==> config.mk <==
export PLATFORM = asap7
export DESIGN_NAME = stud_ds_decimator
export DESIGN_NICKNAME = d
export VERILOG_FILES = /design/src/rtl/stud_ds_decimator_pkg.sv /design/src/rtl/stud_ds_decimator_integrator.sv /design/src/rtl/stud_ds_decimator.sv
export SDC_FILE = /design/constraint.sdc
export NUM_CORES = 1
export LEC_CHECK = 0
export BUFFER_PORTS_ARGS = -buffer_cell BUFx3_ASAP7_75t_R
export CORE_UTILIZATION = 40
export CORNER = BC
export CTS_BUF_LIST = BUFx4_ASAP7_75t_R BUFx8_ASAP7_75t_R BUFx16f_ASAP7_75t_R
export CTS_CLUSTER_DIAMETER = 5
export DETAILED_ROUTE_END_ITERATION = 10
export GPL_TIMING_DRIVEN = 0
export PLACE_DENSITY = 0.62
export SYNTH_ARGS = -nofsm -noshare
export SYNTH_HDL_FRONTEND = slang
export SYNTH_HIERARCHICAL = 1
export SYNTH_MINIMUM_KEEP_SIZE = 0
export SYNTH_SLANG_ARGS = --single-unit
==> constraint.sdc <==
# times in ps, capacitances in fF
create_clock -name clk_i -period 1640 [get_ports clk_i]
set_input_delay 164 -clock clk_i [delete_from_list [all_inputs] [get_ports clk_i]]
set_output_delay 164 -clock clk_i [all_outputs]
set_load 1 [all_outputs]
==> src/rtl/stud_ds_decimator_pkg.sv <==
// ----------------------------------------------------------------------------
// stud_ds_decimator_pkg
// Shared definitions for the delta-sigma receive decimator:
//   - CIC order and the derived internal accumulator width
//   - warm-up state encoding used by the top-level FSM
// Build option: STUD_DS_DECIM_UNSIGNED_EN (consumed in stud_ds_decimator.sv)
// selects offset-binary output instead of two's-complement.
// ----------------------------------------------------------------------------
package stud_ds_decimator_pkg;

    // Second-order CIC: two integrators, two comb stages.
    localparam int CIC_ORDER = 2;

    // Internal width: CIC bit growth is ORDER*log2(R), plus a sign bit and one
    // spare so the steady-state extreme +/-R**2 stays representable.
    function automatic int cic_width(input int osr_log2);
        return (CIC_ORDER * osr_log2) + 2;
    endfunction

    // The comb delay line needs one decimation point per stage to fill
    // before its output is meaningful.
    typedef enum logic [1:0] {
        ST_WARM0 = 2'd0,
        ST_WARM1 = 2'd1,
        ST_RUN   = 2'd2
    } warm_e;

endpackage

==> src/rtl/stud_ds_decimator_integrator.sv <==
// ----------------------------------------------------------------------------
// stud_ds_decimator_integrator
// W-bit wrapping accumulator (one CIC integrator stage).
// Ports:
//   clk_i    clock
//   n_rst_i  asynchronous active-low reset, clears the accumulator
//   i_en     accumulate this cycle
//   i_inc    two's-complement increment
//   o_acc    current (registered) accumulator value
// ----------------------------------------------------------------------------
module stud_ds_decimator_integrator #(
    parameter int W = 12
) (
    input  logic         clk_i,
    input  logic         n_rst_i,
    input  logic         i_en,
    input  logic [W-1:0] i_inc,
    output logic [W-1:0] o_acc
);

    logic [W-1:0] r_acc;

    // Accumulator: modulo-2**W wrap is intentional, CIC arithmetic relies on it.
    always_ff @(posedge clk_i or negedge n_rst_i) begin
        if (!n_rst_i) begin
            r_acc <= {W{1'b0}};
        end else if (i_en) begin
            r_acc <= r_acc + i_inc;
        end else begin
            r_acc <= r_acc;
        end
    end

    assign o_acc = r_acc;

endmodule

==> src/rtl/stud_ds_decimator.sv <==
// ----------------------------------------------------------------------------
// stud_ds_decimator
// Decodes a 1-bit delta-sigma bitstream into PCM using a second-order CIC
// decimator (R = 2**OSR_LOG2), then scales and saturates to AUDIO_WIDTH.
// Ports:
//   clk_i          clock
//   n_rst_i        asynchronous active-low reset
//   en_i           bitstream sample enable
//   ds_i           bitstream bit (1 => +1, 0 => -1)
//   audio_o        PCM sample, held between strobes
//   audio_valid_o  one-cycle strobe, new audio_o valid
// Build option: define STUD_DS_DECIM_UNSIGNED_EN for offset-binary output
// (silence and reset value = MSB set); default is two's-complement.
// ----------------------------------------------------------------------------
module stud_ds_decimator
    import stud_ds_decimator_pkg::*;
#(
    parameter int AUDIO_WIDTH = 16,
    parameter int OSR_LOG2    = 5
) (
    input  logic                   clk_i,
    input  logic                   n_rst_i,
    input  logic                   en_i,
    input  logic                   ds_i,
    output logic [AUDIO_WIDTH-1:0] audio_o,
    output logic                   audio_valid_o
);

    localparam int W     = cic_width(OSR_LOG2);
    localparam int SHIFT = AUDIO_WIDTH - 1 - (CIC_ORDER * OSR_LOG2);
    // W + SHIFT == AUDIO_WIDTH + 1: one guard bit above the output range.
    localparam int XW    = W + SHIFT;

    localparam logic [OSR_LOG2-1:0]    CNT_LAST = {OSR_LOG2{1'b1}};
    localparam logic [OSR_LOG2-1:0]    CNT_ONE  = {{(OSR_LOG2-1){1'b0}}, 1'b1};
    localparam logic signed [XW-1:0]   SAT_MAX  = {2'b00, {(AUDIO_WIDTH-1){1'b1}}};
    localparam logic signed [XW-1:0]   SAT_MIN  = {2'b11, {(AUDIO_WIDTH-1){1'b0}}};
    localparam logic [AUDIO_WIDTH-1:0] MSB_ONE  = {1'b1, {(AUDIO_WIDTH-1){1'b0}}};

    logic [W-1:0]           w_step;
    logic [W-1:0]           w_int1;
    logic [W-1:0]           w_int2;
    logic [W-1:0]           w_int2_next;
    logic [W-1:0]           w_c1;
    logic [W-1:0]           w_c2;
    logic signed [XW-1:0]   w_c2_ext;
    logic signed [XW-1:0]   w_scaled;
    logic [AUDIO_WIDTH-1:0] w_sat;
    logic [AUDIO_WIDTH-1:0] w_audio_fmt;
    logic                   w_dec_point;

    logic [OSR_LOG2-1:0]    r_dec_cnt;
    warm_e                  r_warm;
    logic [W-1:0]           r_d1;
    logic [W-1:0]           r_d2;
    logic [AUDIO_WIDTH-1:0] r_audio;
    logic                   r_valid;

    // +1 is 0..01, -1 is all ones: only the upper bits depend on ds_i.
    assign w_step = {{(W-1){~ds_i}}, 1'b1};

    stud_ds_decimator_integrator #(.W(W)) u_int1 (
        .clk_i   (clk_i),
        .n_rst_i (n_rst_i),
        .i_en    (en_i),
        .i_inc   (w_step),
        .o_acc   (w_int1)
    );

    // Second integrator adds the pre-update value of the first.
    stud_ds_decimator_integrator #(.W(W)) u_int2 (
        .clk_i   (clk_i),
        .n_rst_i (n_rst_i),
        .i_en    (en_i),
        .i_inc   (w_int1),
        .o_acc   (w_int2)
    );

    // The comb works on the value int2 takes at this edge, so no extra latency.
    assign w_int2_next = w_int2 + w_int1;
    assign w_dec_point = en_i & (r_dec_cnt == CNT_LAST);
    assign w_c1        = w_int2_next - r_d1;
    assign w_c2        = w_c1 - r_d2;

    // Sign-extend the comb output to the scaling width.
    always_comb begin
        w_c2_ext         = {XW{w_c2[W-1]}};
        w_c2_ext[W-1:0]  = w_c2;
    end

    assign w_scaled = w_c2_ext <<< SHIFT;

    // Clamp to the output range; only +R**2 can actually exceed it.
    always_comb begin
        w_sat = w_scaled[AUDIO_WIDTH-1:0];
        if (w_scaled > SAT_MAX) begin
            w_sat = SAT_MAX[AUDIO_WIDTH-1:0];
        end else if (w_scaled < SAT_MIN) begin
            w_sat = SAT_MIN[AUDIO_WIDTH-1:0];
        end else begin
            w_sat = w_scaled[AUDIO_WIDTH-1:0];
        end
    end

`ifdef STUD_DS_DECIM_UNSIGNED_EN
    // Adding 2**(AUDIO_WIDTH-1) modulo 2**AUDIO_WIDTH is an MSB flip.
    localparam logic [AUDIO_WIDTH-1:0] AUDIO_RST = MSB_ONE;
    assign w_audio_fmt = w_sat ^ MSB_ONE;
`else
    localparam logic [AUDIO_WIDTH-1:0] AUDIO_RST = {AUDIO_WIDTH{1'b0}};
    assign w_audio_fmt = w_sat;
`endif

    // Decimation counter, comb delays, warm-up FSM and registered outputs.
    always_ff @(posedge clk_i or negedge n_rst_i) begin
        if (!n_rst_i) begin
            r_dec_cnt <= {OSR_LOG2{1'b0}};
            r_warm    <= ST_WARM0;
            r_d1      <= {W{1'b0}};
            r_d2      <= {W{1'b0}};
            r_audio   <= AUDIO_RST;
            r_valid   <= 1'b0;
        end else begin
            r_valid <= 1'b0;
            if (en_i) begin
                r_dec_cnt <= r_dec_cnt + CNT_ONE;
            end else begin
                r_dec_cnt <= r_dec_cnt;
            end
            if (w_dec_point) begin
                r_d1 <= w_int2_next;
                r_d2 <= w_c1;
                case (r_warm)
                    ST_WARM0: r_warm <= ST_WARM1;
                    ST_WARM1: r_warm <= ST_RUN;
                    ST_RUN: begin
                        r_audio <= w_audio_fmt;
                        r_valid <= 1'b1;
                    end
                    default:  r_warm <= ST_WARM0;
                endcase
            end else begin
                r_d1 <= r_d1;
                r_d2 <= r_d2;
            end
        end
    end

    assign audio_o       = r_audio;
    assign audio_valid_o = r_valid;

endmodule

==> asap7_excerpts/config.mk <==
# Some lines of asap7/config.mk
# A value set with ?= is a default, which the design's own settings replace.
export DONT_USE_CELLS          = *x1p*_ASAP7* *xp*_ASAP7*
export DONT_USE_CELLS          += SDF* ICG*
export PLACE_DENSITY ?= 0.60
export MIN_ROUTING_LAYER       ?= M2
export MIN_CLK_ROUTING_LAYER   ?= M4
export MAX_ROUTING_LAYER       ?= M7
==> asap7_excerpts/tech.lef <==
# Some lines of asap7/lef/asap7_tech_1x_201209.lef
LAYER M1
  TYPE ROUTING ;
  DIRECTION VERTICAL ;
  PITCH 0.036 ;
  WIDTH 0.018 ;
END M1
LAYER M2
  TYPE ROUTING ;
  DIRECTION HORIZONTAL ;
  WIDTH 0.018 ;
  PITCH 0.045 0.036 ;
END M2
LAYER M3
  TYPE ROUTING ;
  DIRECTION VERTICAL ;
  PITCH 0.036 ;
  WIDTH 0.018 ;
END M3
LAYER M4
  TYPE ROUTING ;
  DIRECTION HORIZONTAL ;
  PITCH 0.048 ;
  WIDTH 0.024 ;
END M4
LAYER M5
  TYPE ROUTING ;
  DIRECTION VERTICAL ;
  PITCH 0.048 ;
  WIDTH 0.024 ;
END M5
LAYER M6
  TYPE ROUTING ;
  DIRECTION HORIZONTAL ;
  PITCH 0.064 ;
  WIDTH 0.032 ;
END M6
LAYER M7
  TYPE ROUTING ;
  DIRECTION VERTICAL ;
  PITCH 0.064 ;
  WIDTH 0.032 ;
  TYPE ROUTING ;
  DIRECTION VERTICAL ;
END M7
# Some lines of asap7/lef/asap7sc7p5t_28_R_1x_220121a.lef
SITE asap7sc7p5t
  CLASS CORE ;
  SIZE 0.054 BY 0.270 ;
END asap7sc7p5t
==> asap7_excerpts/setRC.tcl <==
# Some lines of asap7/setRC.tcl
# Resistance in kohm and capacitance in fF, per um of wire. Final timing uses extracted values instead.
set_layer_rc -layer M2 -resistance 4.62311E-02 -capacitance 1.84542E-01
set_layer_rc -layer M3 -resistance 3.63251E-02 -capacitance 1.53955E-01
set_layer_rc -layer M4 -resistance 2.03083E-02 -capacitance 1.89434E-01
set_layer_rc -layer M5 -resistance 1.93005E-02 -capacitance 1.71593E-01
set_layer_rc -layer M6 -resistance 1.18619E-02 -capacitance 1.76146E-01
set_layer_rc -layer M7 -resistance 1.25311E-02 -capacitance 1.47030E-01
set_wire_rc -signal -resistance 3.23151E-02 -capacitance 1.73323E-01
set_wire_rc -clock -resistance 5.13971E-02 -capacitance 1.44549E-01
==> asap7_excerpts/cells.lib <==
/* Parts of the Liberty data used for synthesis and timing (excerpt, values as in the source).
   Cells: for some kinds of gate, the type with the most total area after synthesis (run 1). It also
   covers part of the worst setup path after layout (run 1). Some of that path's arcs have their
   delay table, with only the index points near the path's slews and loads. Of an arc's conditions,
   only those that set its delay on the path are kept. All files have the units and conditions of
   the first. Other cells, attributes and tables are omitted. */
/* asap7/lib/NLDM/asap7sc7p5t_AO_RVT_FF_nldm_211120.lib.gz */
library (asap7sc7p5t_AO_RVT_FF_nldm_211120) {
  delay_model : table_lookup;
  capacitive_load_unit (1,ff);
  leakage_power_unit : "1pW";
  time_unit : "1ps";
  voltage_unit : "1V";
  input_threshold_pct_fall : 50;
  input_threshold_pct_rise : 50;
  nom_temperature : 0;
  nom_voltage : 0.77;
  output_threshold_pct_fall : 50;
  output_threshold_pct_rise : 50;
  slew_lower_threshold_pct_fall : 10;
  slew_lower_threshold_pct_rise : 10;
  slew_upper_threshold_pct_fall : 90;
  slew_upper_threshold_pct_rise : 90;
  operating_conditions (PVT_0P77V_0C) {
    process : 1;
    temperature : 0;
    voltage : 0.77;
  }
  lu_table_template (delay_template_7x7_x1) {
    variable_1 : input_net_transition;
    variable_2 : total_output_net_capacitance;
  }
  cell (AO21x1_ASAP7_75t_R) {
    area : 0.08748;
    pin (Y) {
      direction : output;
      function : "(A1 * A2) + (B)";
      max_capacitance : 46.08;
      timing () {
        related_pin : "A2";
        timing_sense : positive_unate;
        timing_type : combinational;
        cell_fall (delay_template_7x7_x1) {
          index_1 ("5, 10, 20");
          index_2 ("0.72, 1.44");
          values ( \
            "13.5205, 15.6911", \
            "14.8948, 17.0571", \
            "17.4909, 19.6835" \
          );
        }
      }
    }
    pin (A1) {
      direction : input;
      capacitance : 0.620008;
      rise_capacitance : 0.620008;
      fall_capacitance : 0.611597;
    }
    pin (A2) {
      direction : input;
      capacitance : 0.634173;
      rise_capacitance : 0.634173;
      fall_capacitance : 0.634001;
    }
    pin (B) {
      direction : input;
      capacitance : 0.634463;
      rise_capacitance : 0.626818;
      fall_capacitance : 0.634463;
    }
  }
}
/* asap7/lib/NLDM/asap7sc7p5t_INVBUF_RVT_FF_nldm_220122.lib.gz */
library (asap7sc7p5t_INVBUF_RVT_FF_nldm_211120) {
  lu_table_template (delay_template_7x7_x1) {
    variable_1 : input_net_transition;
    variable_2 : total_output_net_capacitance;
  }
  cell (INVx1_ASAP7_75t_R) {
    area : 0.04374;
    pin (Y) {
      direction : output;
      function : "!A";
      max_capacitance : 46.08;
      timing () {
        related_pin : "A";
        timing_sense : negative_unate;
        timing_type : combinational;
        cell_fall (delay_template_7x7_x1) {
          index_1 ("10, 20, 40, 80");
          index_2 ("0.72, 1.44, 2.88, 5.76, 11.52, 23.04");
          values ( \
            "5.91043, 7.93671, 11.3697, 17.9746, 31.2557, 57.8164", \
            "7.4414, 10.1602, 14.3589, 21.2492, 34.4354, 61.0358", \
            "9.35102, 13.0167, 18.6943, 27.2499, 40.9069, 67.4718", \
            "11.6061, 16.525, 24.021, 35.6269, 53.035, 80.1167" \
          );
        }
      }
    }
    pin (A) {
      direction : input;
      capacitance : 0.683716;
      rise_capacitance : 0.683678;
      fall_capacitance : 0.683716;
    }
  }
}
/* asap7/lib/NLDM/asap7sc7p5t_OA_RVT_FF_nldm_211120.lib.gz */
library (asap7sc7p5t_OA_RVT_FF_nldm_211120) {
  lu_table_template (delay_template_7x7_x1) {
    variable_1 : input_net_transition;
    variable_2 : total_output_net_capacitance;
  }
  cell (OA21x2_ASAP7_75t_R) {
    area : 0.10206;
    pin (Y) {
      direction : output;
      function : "(A1 * B) + (A2 * B)";
      max_capacitance : 92.16;
      timing () {
        related_pin : "A2";
        timing_sense : positive_unate;
        timing_type : combinational;
        cell_rise (delay_template_7x7_x1) {
          index_1 ("5, 10, 20");
          index_2 ("1.44, 2.88, 5.76");
          values ( \
            "15.2143, 17.7537, 22.1247", \
            "16.5926, 19.1316, 23.4977", \
            "19.3188, 21.8512, 26.2193" \
          );
        }
      }
    }
    pin (A1) {
      direction : input;
      capacitance : 0.618357;
      rise_capacitance : 0.61012;
      fall_capacitance : 0.618357;
    }
    pin (A2) {
      direction : input;
      capacitance : 0.64849;
      rise_capacitance : 0.64849;
      fall_capacitance : 0.648421;
    }
    pin (B) {
      direction : input;
      capacitance : 0.636321;
      rise_capacitance : 0.636321;
      fall_capacitance : 0.629252;
    }
  }
}
/* asap7/lib/NLDM/asap7sc7p5t_SIMPLE_RVT_FF_nldm_211120.lib.gz */
library (asap7sc7p5t_SIMPLE_RVT_FF_nldm_250407) {
  lu_table_template (delay_template_7x7) {
    variable_1 : input_net_transition;
    variable_2 : total_output_net_capacitance;
  }
  cell (FAx1_ASAP7_75t_R) {
    area : 0.20412;
    pin (CON) {
      direction : output;
      function : "(!A * !B) + (!A * !CI) + (!B * !CI)";
      max_capacitance : 46.08;
    }
    pin (SN) {
      direction : output;
      function : "(A * B * !CI) + (A * !B * CI) + (!A * B * CI) + (!A * !B * !CI)";
      max_capacitance : 46.08;
      timing () {
        related_pin : "CI";
        timing_sense : positive_unate;
        timing_type : combinational;
        when : "(!A * B)";
        cell_fall (delay_template_7x7) {
          index_1 ("5, 10, 20, 40");
          index_2 ("2.88, 5.76, 11.52");
          values ( \
            "53.402, 89.0951, 160.297", \
            "54.9027, 90.6886, 161.961", \
            "57.9584, 93.8075, 165.103", \
            "64.1416, 100.149, 171.524" \
          );
        }
      }
    }
    pin (A) {
      direction : input;
      capacitance : 2.04328;
      rise_capacitance : 2.04328;
      fall_capacitance : 2.0414;
    }
    pin (B) {
      direction : input;
      capacitance : 2.24198;
      rise_capacitance : 2.23871;
      fall_capacitance : 2.24198;
    }
    pin (CI) {
      direction : input;
      capacitance : 1.65129;
      rise_capacitance : 1.64904;
      fall_capacitance : 1.65129;
    }
  }
  cell (MAJx2_ASAP7_75t_R) {
    area : 0.13122;
    cell_leakage_power : 132.383;
    leakage_power () {
      value : 132.383;
    }
    pin (Y) {
      direction : output;
      function : "(A * B) + (A * C) + (B * C)";
      max_capacitance : 92.16;
    }
    pin (A) {
      direction : input;
      capacitance : 0.660089;
      rise_capacitance : 0.660089;
      fall_capacitance : 0.659783;
    }
    pin (B) {
      direction : input;
      capacitance : 1.2507;
      rise_capacitance : 1.23965;
      fall_capacitance : 1.2507;
    }
    pin (C) {
      direction : input;
      capacitance : 1.07706;
      rise_capacitance : 1.07451;
      fall_capacitance : 1.07706;
    }
  }
  cell (NAND2x1_ASAP7_75t_R) {
    area : 0.08748;
    cell_leakage_power : 73.0228;
    leakage_power () {
      value : 73.0228;
    }
    pin (Y) {
      direction : output;
      function : "(!A) + (!B)";
      max_capacitance : 46.08;
    }
    pin (A) {
      direction : input;
      capacitance : 1.07898;
      rise_capacitance : 1.07898;
      fall_capacitance : 1.04531;
    }
    pin (B) {
      direction : input;
      capacitance : 1.08055;
      rise_capacitance : 1.07894;
      fall_capacitance : 1.08055;
    }
  }
  cell (XNOR2x2_ASAP7_75t_R) {
    area : 0.16038;
    cell_leakage_power : 154.365;
    leakage_power () {
      value : 154.365;
    }
    pin (Y) {
      direction : output;
      function : "(A * B) + (!A * !B)";
      max_capacitance : 92.16;
    }
    pin (A) {
      direction : input;
      capacitance : 1.08224;
      rise_capacitance : 1.07583;
      fall_capacitance : 1.08224;
    }
    pin (B) {
      direction : input;
      capacitance : 1.01434;
      rise_capacitance : 1.01434;
      fall_capacitance : 0.918217;
    }
  }
}
/* asap7/lib/NLDM/asap7sc7p5t_SEQ_RVT_FF_nldm_220123.lib */
library (asap7sc7p5t_SEQ_RVT_FF_nldm_220123) {
  cell (DFFASRHQNx1_ASAP7_75t_R) {
    area : 0.37908;
    leakage_power () {
      value : 190.671;
    }
    pin (QN) {
      direction : output;
      function : "IQN";
      max_capacitance : 46.08;
    }
    pin (CLK) {
      direction : input;
      capacitance : 0.503152;
      rise_capacitance : 0.503152;
      fall_capacitance : 0.502958;
    }
    pin (D) {
      direction : input;
      capacitance : 0.623429;
      rise_capacitance : 0.623429;
      fall_capacitance : 0.620511;
    }
    pin (RESETN) {
      direction : input;
      capacitance : 0.802909;
      rise_capacitance : 0.802909;
      fall_capacitance : 0.800303;
    }
    pin (SETN) {
      direction : input;
      capacitance : 1.16446;
      rise_capacitance : 1.16211;
      fall_capacitance : 1.16446;
    }
    ff (IQN,IQNN) {
      clear : "!SETN";
      clocked_on : "CLK";
      next_state : "!D";
      preset : "!RESETN";
    }
  }
}
# Word-level counts from Yosys, hierarchy flattened

Index checks and enable logic that the tools add are counted.

Muxes and demuxes: 5
Magnitude comparators: 2
Bitwise operators: 3
Reduce and logical (&&, ||, !) cells: 3
Equality and inequality tests: 3
$add $sub $neg: 5

Operator list:

| cell                                                                              | number |
|---|---|
| 16-bit 2-to-1 mux                                                                 | 2 |
| 12-bit adder                                                                      | 2 |
| 12-bit subtractor                                                                 | 2 |
| 17-bit by 16-bit greater-than comparator with 1-bit output, second input constant | 1 |
| 17-bit by 16-bit less-than comparator with 1-bit output, second input constant    | 1 |
| 2-bit case mux with 3 select lines                                                | 1 |
| 5-bit by 1-bit adder with 5-bit output, second input constant                     | 1 |
| 5-bit equality test, second input constant                                        | 1 |
| 2-bit AND reduction                                                               | 2 |
| 2-bit by 1-bit equality test with 1-bit output, second input constant             | 1 |
| 2-bit equality test, second input constant                                        | 1 |
| 2-bit zero test                                                                   | 1 |
| 1-bit 2-to-1 mux                                                                  | 2 |
| 1-bit NOT                                                                         | 2 |
| 1-bit AND                                                                         | 1 |

Register bits after elaboration: 72
Output and inout port bits: 17
Logic and storage cells: 29

# Logic depth before layout (Yosys ltp)

Gate-level depths: netlist (run 1).

Word-level depth: 6
Depth in mapped cells: 21

# Cells and area by module

Netlist (run 1), hierarchy kept.

Modules (own cells, without submodules):

| module                       | area an instance (um^2) | instances | seq. area each (um^2) | cells an instance |
|---|---|---|---|---|
| stud_ds_decimator            | 55.404                  | 1         | 16.680                | 397 |
| stud_ds_decimator_integrator | 17.729                  | 2         | 4.549                 | 138 |

# Least setup slack after synthesis (run 1)

Ideal clock, no wire load.

Path type: flip-flop to flip-flop
Start: register u_int1.r_acc[0], in the netlist u_int1/o_acc[0]
End: register r_audio[11], in the netlist audio_o[11]
Slack: 1087.9 ps
Clock period less this slack: 552.1 ps
Cell stages (with the launch flop): 22
Arrival: 537.4 ps
Path through: DFFASRHQNx1 > INVx1 > AND2x2 > FAx1 > FAx1 > INVx1 > FAx1 > INVx1 > FAx1 > FAx1 > INVx1 > FAx1 > INVx1 > FAx1 > INVx1 > MAJx2 > MAJx2 > AO21x1 > MAJx2 > XOR2x2 > MAJx2 > OA21x2

Longest elaborated chain between the ends: 6
Elaborated cells between the ends (all ways): 7
Classes of those cells: 3 x add/sub; 2 x order compare; 2 x mux

Ends and longest elaborated chain:

| element                                                 | line                               | text |
|---|---|---|
| from (decl)                                             | stud_ds_decimator_integrator.sv:21 | `logic [W-1:0] r_acc;` |
| from (signal assigned)                                  | stud_ds_decimator_integrator.sv:26 | `r_acc <= {W{1'b0}};` |
| from (signal assigned)                                  | stud_ds_decimator_integrator.sv:28 | `r_acc <= r_acc + i_inc;` |
| from (signal assigned)                                  | stud_ds_decimator_integrator.sv:30 | `r_acc <= r_acc;` |
| 12-bit adder *                                          | stud_ds_decimator.sv:80            | `assign w_int2_next = w_int2 + w_int1;` |
| 12-bit subtractor *                                     | stud_ds_decimator.sv:82            | `assign w_c1 = w_int2_next - r_d1;` |
| via w_c1[3]                                             | stud_ds_decimator.sv:44            | `logic [W-1:0] w_c1;` |
| 12-bit subtractor *                                     | stud_ds_decimator.sv:83            | `assign w_c2 = w_c1 - r_d2;` |
| 17-bit by 16-bit less-than comparator with 1-bit output | stud_ds_decimator.sv:98            | `end else if (w_scaled < SAT_MIN) begin` |
| 16-bit 2-to-1 mux                                       | stud_ds_decimator.sv:98            |  |
| 16-bit 2-to-1 mux *                                     | stud_ds_decimator.sv:96            | `if (w_scaled > SAT_MAX) begin` |
| to (signal assigned)                                    | stud_ds_decimator.sv:137           | `r_audio <= w_audio_fmt;` |
| to (decl)                                               | stud_ds_decimator.sv:56            | `logic [AUDIO_WIDTH-1:0] r_audio;` |

The timed path passes the listed nets; every way through them passes the cells marked *.
A chain may end at the register's enable or synchronous reset.

# Worst setup path after layout (run 1)

Start: register u_int1.r_acc[0], in the netlist u_int1/o_acc[0]
End: register r_audio[14], in the netlist audio_o[14]

Same word-level chain as after synthesis.

# Cells and area after synthesis (run 1), for the excerpt's cell types

Cells by type:

| library cell     | number | total area (um^2) |
|---|---|---|
| DFFASRHQNx1      | 68     | 25.777 |
| XNOR2x2          | 61     | 9.783 |
| NAND2x1          | 59     | 5.161 |
| MAJx2            | 33     | 4.330 |
| OA21x2           | 37     | 3.776 |
| AO21x1           | 39     | 3.412 |
| INVx1            | 66     | 2.887 |
| FAx1             | 12     | 2.449 |
| other types (35) | 298    | 33.286 |
| all cells        | 673    | 90.863 |

# Worst setup path after layout (run 1), arc by arc

Loads are pin plus wire capacitance. Wire resistance can move a delay away from a plain table lookup.

Path type: flip-flop to flip-flop
Launch clock arrival: 49.2 ps

Arcs:

| library cell | arc       | transitions  | wire delay to the input (ps) | input slew (ps) | fanout | load capacitance (fF) | arc delay (ps) | output arrival (ps) |
|---|---|---|---|---|---|---|---|---|
| DFFASRHQNx1  | CLK -> QN | rise -> rise | 0.0                          | 19.9            | 3      | 2.73                  | 49.8           | 99.0 |
| INVx1        | A -> Y    | rise -> fall | 0.2                          | 26.7            | 8      | 6.60                  | 24.4           | 123.6 |
| AND2x2       | A -> Y    | fall -> fall | 1.8                          | 39.0            | 1      | 1.81                  | 25.4           | 150.7 |
| FAx1         | CI -> SN  | fall -> fall | 0.1                          | 9.2             | 2      | 3.54                  | 61.9           | 212.7 |
| FAx1         | A -> CON  | fall -> rise | 0.5                          | 74.4            | 1      | 0.72                  | 26.3           | 239.5 |
| INVx1        | A -> Y    | rise -> fall | 0.0                          | 35.1            | 1      | 1.72                  | 13.3           | 252.8 |
| FAx1         | CI -> CON | fall -> rise | 0.1                          | 16.8            | 3      | 2.74                  | 27.7           | 280.7 |
| INVx1        | A -> Y    | rise -> fall | 0.1                          | 46.0            | 3      | 4.04                  | 22.9           | 303.7 |
| FAx1         | CI -> SN  | fall -> fall | 0.5                          | 31.1            | 2      | 3.27                  | 64.9           | 369.1 |
| FAx1         | A -> CON  | fall -> rise | 0.7                          | 68.5            | 1      | 0.73                  | 25.6           | 395.4 |
| INVx1        | A -> Y    | rise -> fall | 0.0                          | 34.1            | 1      | 1.75                  | 13.3           | 408.7 |
| FAx1         | CI -> CON | fall -> rise | 0.1                          | 16.8            | 1      | 0.91                  | 18.0           | 426.8 |
| INVx1        | A -> Y    | rise -> fall | 0.1                          | 30.0            | 2      | 3.06                  | 16.9           | 443.8 |
| FAx1         | CI -> CON | fall -> rise | 0.1                          | 21.9            | 2      | 2.08                  | 25.8           | 469.8 |
| INVx1        | A -> Y    | rise -> fall | 0.2                          | 41.9            | 1      | 1.37                  | 12.7           | 482.7 |
| MAJx2        | B -> Y    | fall -> fall | 0.1                          | 16.0            | 1      | 1.16                  | 23.2           | 506.0 |
| MAJx2        | C -> Y    | fall -> fall | 0.1                          | 8.6             | 2      | 1.97                  | 21.3           | 527.5 |
| AO21x1       | A2 -> Y   | fall -> fall | 0.1                          | 10.8            | 1      | 1.14                  | 16.3           | 543.9 |
| MAJx2        | C -> Y    | fall -> fall | 0.1                          | 9.3             | 2      | 2.36                  | 22.2           | 566.1 |
| XOR2x2       | A -> Y    | fall -> rise | 0.2                          | 12.0            | 6      | 7.63                  | 34.9           | 601.3 |
| MAJx2        | B -> Y    | rise -> rise | 0.5                          | 27.7            | 1      | 0.68                  | 22.9           | 624.7 |
| OA21x2       | A2 -> Y   | rise -> rise | 0.0                          | 7.4             | 1      | 0.71                  | 14.6           | 639.3 |

Arrival: 639.4 ps
Data required time: 1675.8 ps
Slack: 1036.5 ps

==> results, run 1 <==
- In this run the critical register-to-register path is captured at audio_o[14].
- The number of H-tree levels is 3.
- The first global-routing pass estimated 2.574 mm of wire.
- The die is around 17 microns wide.
- The worst register-to-register path has a depth of 21.
- The total count of hold-check failures in the final report is 0.
- The data arrival time of the critical path is around 640 ps.
- By area the synthesized netlist is led by DFFASRHQNx1_ASAP7_75t_R, XNOR2x2_ASAP7_75t_R, NAND2x1_ASAP7_75t_R, MAJx2_ASAP7_75t_R, OA21x2_ASAP7_75t_R.
- The setup TNS is 0 ps.
- The overall via count from detail_route is 5987.
- The standard cell with the maximum stage delay on the critical path is FAx1_ASAP7_75t_R.
- For this run, the top clock speed supported by timing is 1657 MHz.
- The post-cts resize count is 0.
- The commonest cells after synthesis are DFFASRHQNx1_ASAP7_75t_R, INVx1_ASAP7_75t_R, XNOR2x2_ASAP7_75t_R.
- The post-route minimum period is approximately 600 ps.
- The summed instance area of the synthesized netlist is 90.86 sq um.
- In this design, the largest share of critical-path delay is due to adder cells.
- The worst path uses 36.80% of the clock period.
- In this run the critical register-to-register path is launched from u_int1/o_acc[0].
- The flop-to-flop setup slack is 1036 ps.
- The number of max-capacitance violations reported is 0.
- The most common cell in the netlist is DFFASRHQNx1_ASAP7_75t_R.
- The tree is rooted in a BUFx4_ASAP7_75t_R.
- The fraction of final layout cells sized beyond drive strength 1 is 40.18%.
- Along the worst hold path, the cell count comes to 1.
- For this run, the total global-route usage over all layers was measured as 6.697%.
- After synthesis, the mean cell area works out to 0.1350 sq um.
- The endpoint of the worst hold path is u_int2/o_acc[8].
- The core box area is 222.9 sq um.
- The final layout contains 790 nets.
- The number of antenna cells inserted is 0.
- The number of ports placed on the die boundary is 21.
- The first routing iteration left 113 violations.
- The element type at the critical path end is a flop.
- For the pin with the worst max-slew slack, the measured transition is 175.9 ps.
- The maximum clock insertion buffer count is 2.
- Clock tree synthesis found a total of 68 sinks.
- The top cell type by area accounts for 28.37% of the synthesized area.
- The final wirelength is 1.527 mm.
- Along the worst path, the maximum fanout reaches 8.
- The biggest area consumer among synthesized cells is DFFASRHQNx1_ASAP7_75t_R.
- Detailed placement finished with a half-perimeter wire length of 1.173 mm.
- The number of synthesized register bits is a little under 70.
- The first detailed-routing pass took 5 iterations.
- The flow ran to the end, and the final reports show no timing, DRC or antenna violations.
- The clock latency at the later pin of the worst-skew pair is 49 ps.
- Input and output buffers added on the ports amount to 20.
- TritonCTS created 9 clock buffers.
- Sequential elements use 28.37% of the synthesized area.
- The most frequent cell on the critical path is FAx1_ASAP7_75t_R.
- Routability-driven placement finished with a final weighted congestion of 0.5384.
- The number of buffers and inverters on the critical path is 6.
- The post-detailed-route DRC marker count is 0.
- Between clock sinks in the finished design, the worst skew comes to roughly 3.7 ps.
- The path class of the tightest hold or removal check is reg2reg.
- The row count is 55.
- The signal on the critical path passes through INVx1 > AND2x2 > FAx1 > FAx1 > INVx1 > FAx1 > INVx1 > FAx1 > FAx1 > INVx1 > FAx1 > INVx1 > FAx1 > INVx1 > MAJx2 > MAJx2 > AO21x1 > MAJx2 > XOR2x2 > MAJx2 > OA21x2.
- The remaining antenna violation count after routing is 0.
- Among all flip-flop cells after synthesis, the most frequent one is DFFASRHQNx1_ASAP7_75t_R.
- Setup violations remaining at the end of the flow were counted as 0.
- The worst hold path startpoint is u_int2/o_acc[8].
- The starting density of the core is approximately two fifths.
- The routed length per instance is 1.718 microns.
- The required time of the worst setup path is around 1700 ps.
- The worst setup path is launched from a flop.
- Using the TritonRoute via totals, the vias-per-cell ratio works out to 6.735.
- The area added between synthesis and finish is 11.50%.
- The via count of the first global-routing pass was about 5700.
- The number of unique standard cell types used by synthesis is 43.
- The final count of pins violating max slew is 0.
- The maximum number of pins on one net before global-route repair is 69.
- Synthesis produced 673 cells.
- For this run the aggregate overflow at the end of global routing stands at 0.
- In this run the post-CTS setup repair buffer count came out at 0.
- For this design, the CTS-stage hold fixing added 0 buffers.
- The delay contributed by the slowest stage of the critical path is between 60 and 70 ps.
- Setup repair after global routing left no endpoint under its margin.
- After synthesis, the share of flip-flops with an asynchronous set or reset is 100.0%.
- The kind of critical path is reg2reg.
- The normalized max-slew margin is 45.03%.
- The count of yosys warnings during synthesis is 34.
- The floorplan die area is 291.4 sq um.
- The clock input transition at the sequential cells of the worst setup and hold paths is 20 ps.
- The die is 17.07 microns tall.
- The CTS tree is built.
-- state kept, by name, indices dropped and copies added (netlist names) --
signal / flops
audio_o: 12
audio_valid_o: 1
r_d1: 12
r_d2: 12
r_dec_cnt: 5
r_warm: 2
u_int1/o_acc: 12
u_int2/o_acc: 12
-- how the worst max path moves through the flow --
stage                     from          end  depth (start not counted)
2_1_floorplan  u_int1/o_acc[0]  audio_o[11]                         21
3_3_place_gp   u_int1/o_acc[0]  audio_o[11]                         21
3_5_place_dp   u_int1/o_acc[0]  audio_o[14]                         21
4_1_cts        u_int1/o_acc[0]  audio_o[14]                         21
5_1_grt        u_int1/o_acc[0]  audio_o[14]                         21
6_report       u_int1/o_acc[0]  audio_o[14]                         21
-- cell families (layout without fill, tap and decap cells) --
family	after synthesis	after routing	share of synthesized area, %
other	3	71	0.1444
AND/OR/NAND/NOR	213	213	21.81
AO/OA/AOI/OAI	158	158	20.92
XOR/XNOR	88	88	15.68
adder cells (fa/ha/maj)	45	45	7.461
flip-flops	68	68	28.37
buffers and inverters	98	136	5.616
-- layout by cell type, fill, tap and decap left out, types with 25 or more instances in the layout --
cell and count:
OR2x2_ASAP7_75t_R 27, MAJx2_ASAP7_75t_R 33, AND3x1_ASAP7_75t_R 25, DFFASRHQNx1_ASAP7_75t_R 68
OA21x2_ASAP7_75t_R 37, AND2x2_ASAP7_75t_R 37, INVx1_ASAP7_75t_R 66, XNOR2x2_ASAP7_75t_R 61
NAND2x1_ASAP7_75t_R 59, AO21x1_ASAP7_75t_R 39, TIEHIx1_ASAP7_75t_R 71
-- metrics by stage --
step	setup WS, ps	utilization (%)	area, sq um	hold slack (ps)	instances
finish	1036	45.45	101.3	43.97	889
global route	1013	45.45	101.3	45.02	889
CTS	1033	45.45	101.3	44.15	889
detailed placement	1037	44.53	99.26	43.95	873
global placement	1052	44.32	98.79	43.57	871
floorplan	1088	-	93.84	42.57	741
-- worst register-to-register path, stage delays in order, from the launching register on --
cell                     delay [ps]
DFFASRHQNx1_ASAP7_75t_R          50
INVx1_ASAP7_75t_R                25
AND2x2_ASAP7_75t_R               27
FAx1_ASAP7_75t_R                 62
FAx1_ASAP7_75t_R                 27
INVx1_ASAP7_75t_R                13
FAx1_ASAP7_75t_R                 28
INVx1_ASAP7_75t_R                23
FAx1_ASAP7_75t_R                 65
FAx1_ASAP7_75t_R                 26
INVx1_ASAP7_75t_R                13
FAx1_ASAP7_75t_R                 18
INVx1_ASAP7_75t_R                17
FAx1_ASAP7_75t_R                 26
INVx1_ASAP7_75t_R                13
MAJx2_ASAP7_75t_R                23
MAJx2_ASAP7_75t_R                21
AO21x1_ASAP7_75t_R               16
MAJx2_ASAP7_75t_R                22
XOR2x2_ASAP7_75t_R               35
MAJx2_ASAP7_75t_R                23
OA21x2_ASAP7_75t_R               15
-- per-layer routing --
layer	track usage (%)	wire (microns)	up-vias
M7	0	0	-
M6	0	0	0
M5	0.8903	11	0
M4	2.074	73	13
M3	15.49	864	157
M2	13.74	579	3440
M1	-	-	2377
-- area by class of cell --
cell class              instances  area (sq um)
plain buffers                  18         1.400
clock buffers                   9        0.9185
clock inverters                 7         1.137
fillers                      1136         121.6
inverters                      80         3.703
multi-input cells             504         59.85
flip-flops and latches         68         25.78
well taps                     110         3.208
tie cells                      71         3.106
repair buffers                 22         2.216
Power of run 1 is not shown: default switching activity piles up to over one toggle a cycle in this logic, so the estimate is an artifact.
==> run 2: changes to the inputs <==
Clock period 1640 ps to 605 ps, I/O delays scaled along.
==> run 2 against run 1 <==
  * Critical path depth up 2
  * Clock skew is 0.16 ps higher
  * Sequential share of layout area shrank 0.066 points
  * First-iteration DRC count rose by 12%
  * Clock-buffer cell count did not move
  * Cell count grew 0.34%
  * Global-route usage hardly changed
  * Worst setup slack worse by 1000 ps
  * Design area is 0.26% higher
  * Non-clock buffer count grew 3
==> results, run 2 (synthesis gave the netlist of run 1 again) <==
- The setup TNS is 0 ps.
- The layout net count is 793.
- The overall via count from detail_route is between 6000 and 7000.
- Data arrives at the worst endpoint at approximately 610 ps.
- The number of ports placed on the die boundary is 21.
- The number of CTS-inserted buffers is 9.
- The row count is 55.
- The final count of pins violating max slew is 0.
- The tool flagged a number of max-cap violations equal to 0.
- The post-route netlist has 40.41% of its cells at a drive strength greater than 1.
- At the end of routability-driven placement, the weighted congestion stood at between 0.5 and 0.6.
- The total area inside the core boundary comes to 222.9 sq um.
- Counting every sink on the clock net gives 68.
- STA puts the critical path data required time at 641 ps.
- The via count of the first global-routing pass is 5701.
- The floorplan die area is ~290 sq um.
- Compared with the post-synthesis result, the final layout area differs by 11.79%.
- The critical path in this run is classified as reg2reg.
- For this run the aggregate overflow at the end of global routing stands at 0.
- The post-route M2 wirelength is 580 microns.
- After legalization and detailed placement, the total HPWL measured roughly 1.2 mm.
- Port buffering added 20 buffers.
- The class of the tightest hold or removal check is in2reg.
- Dividing the detail-routed wire length by the instance count gives about 1.7 microns.
- The sum of M4 wire segment lengths after detailed routing is 71 microns.
- The slowest stage of the critical path is the DFFASRHQNx1_ASAP7_75t_R cell.
- The first detailed-routing pass took 3 iterations.
- The critical path goes through INVx1 > AND2x2 > FAx1 > BUFx3 > FAx1 > INVx1 > FAx1 > INVx1 > FAx1 > BUFx3 > FAx1 > INVx1 > FAx1 > INVx1 > FAx1 > INVx1 > MAJx2 > MAJx2 > AO21x1 > MAJx2 > XOR2x2 > MAJx2 > OA21x2.
- The total count of hold-check failures in the final report is 0.
- The largest fanout of any net on the critical path is 8.
- The clock passes through at most 2 buffers.
- The maximum clock frequency is 1728 MHz.
- Final hold analysis gives a worst-case slack of 31.72 ps.
- The number of vias per cell after detailed routing is 6.730.
- In this design, the stage delay of the slowest critical-path cell is 50 ps.
- The CTS tree is built.
- After detailed routing, the number of remaining DRC violations is 0.
- The library cells used most frequently in the layout, excluding fill and tap cells, are TIEHIx1_ASAP7_75t_R, DFFASRHQNx1_ASAP7_75t_R, INVx1_ASAP7_75t_R.
- The clock latency at the later pin of the worst-skew pair is 49 ps.
- Setup repair after global routing left no endpoint under its margin.
- For this design, the CTS-stage hold fixing added 0 buffers.
- In this run the horizontal extent of the chip is 17.07 microns.
- Measured against its own limit, the worst slew margin works out to 45.83%.
- At the pin with the least slew margin, the transition time is 173.3 ps.
- The die is 17.07 microns tall.
- The number of endpoints failing setup at the final stage is 0.
- The commonest non-fill, non-tap cell in the layout is TIEHIx1_ASAP7_75t_R.
- The global-route wire length before repair is 2.575 mm.
- The count of nets left with antenna violations once routing finished came out at 0.
- The root buffer cell is BUFx4_ASAP7_75t_R.
- STA classifies the critical path startpoint as a flop.
- The cell that appears most often on the critical path is FAx1_ASAP7_75t_R.
- The clock arrives with around 3.9 ps of skew.
- After clock tree synthesis, the clock-pin slew on the worst setup and hold paths is 20 ps.
- The uppermost signal routing layer after detailed routing is M5.
- The critical path contains buffers and inverters numbering 8 combined.
- The number of antenna diodes in the final layout is 0.
- The flow ran to the end, and the final reports show no timing, DRC or antenna violations.
- The kind of cell adding the most delay to the critical path is adder cells.
- The element type at the critical path end is a flop.
- The DRC marker count from the first detailed-route iteration is 127.
- The number of filler cells placed in the layout is 1135.
- The routed length on M3 is slightly below 900 microns.
- For this block, the routed nets add up to ~1.5 mm of wire.
- The clock period could shrink to 578.9 ps.
- The starting density of the core is 40.76%.
- The maximum number of pins on one net before global-route repair is 69.
- The final clock period utilization by the worst path is 95.68%.
- In the global route stage, overall resource usage came out at between 6 and 7%.
- In this run the number of H-tree levels came out at 3.
run 2: per-layer routing:
metal,global-route usage (%),vias up
M7,0,-
M6,0,0
M5,0.8903,0
M4,2.074,13
M3,15.52,151
M2,13.72,3455
M1,-,2384
run 2: repair_timing:
action | 4_1_cts | 5_1_grt
setup endpoints to repair | 4 | 11
pin swaps | 1 | 0
resized for setup | 0 | 0
setup buffers | 1 | 2
run 2: area by class of cell:
cell class | instances | area, sq um | share of cell area, %
Timing Repair Buffer | 25 | 2.479 | 2.440
Clock inverter | 7 | 1.137 | 1.120
Tap cell | 110 | 3.208 | 3.158
Tie cell | 71 | 3.106 | 3.057
Buffer | 18 | 1.400 | 1.378
Multi-Input combinational cell | 504 | 59.85 | 58.92
Inverter | 80 | 3.703 | 3.646
Sequential cell | 68 | 25.78 | 25.38
Clock buffer | 9 | 0.9185 | 0.9043
run 2: final timing paths:
check                      slack, ps               to  depth (start not counted)            start
setup / recovery                  26      audio_o[14]                         23  u_int1/o_acc[0]
hold / removal                    32     r_dec_cnt[0]                          2             en_i
setup reg to reg                  26      audio_o[14]                         23  u_int1/o_acc[0]
hold reg to reg                   44  u_int2/o_acc[8]                          1  u_int2/o_acc[8]
max in group asynchronous        531     r_dec_cnt[2]                          1          n_rst_i
min in group asynchronous         36    audio_valid_o                          1          n_rst_i
run 2: through the flow:
step	setup WS [ps]	util [%]	instance area [sq um]	instances
2_1_floorplan	52.88	-	93.84	741
3_3_place_gp	16.61	44.32	98.79	871
3_5_place_dp	2.180	44.53	99.26	873
4_1_cts	5.554	45.49	101.4	890
5_1_grt	3.094	45.57	101.6	892
6_report	26.15	45.57	101.6	892
Power of run 2 is left out for the same reason.
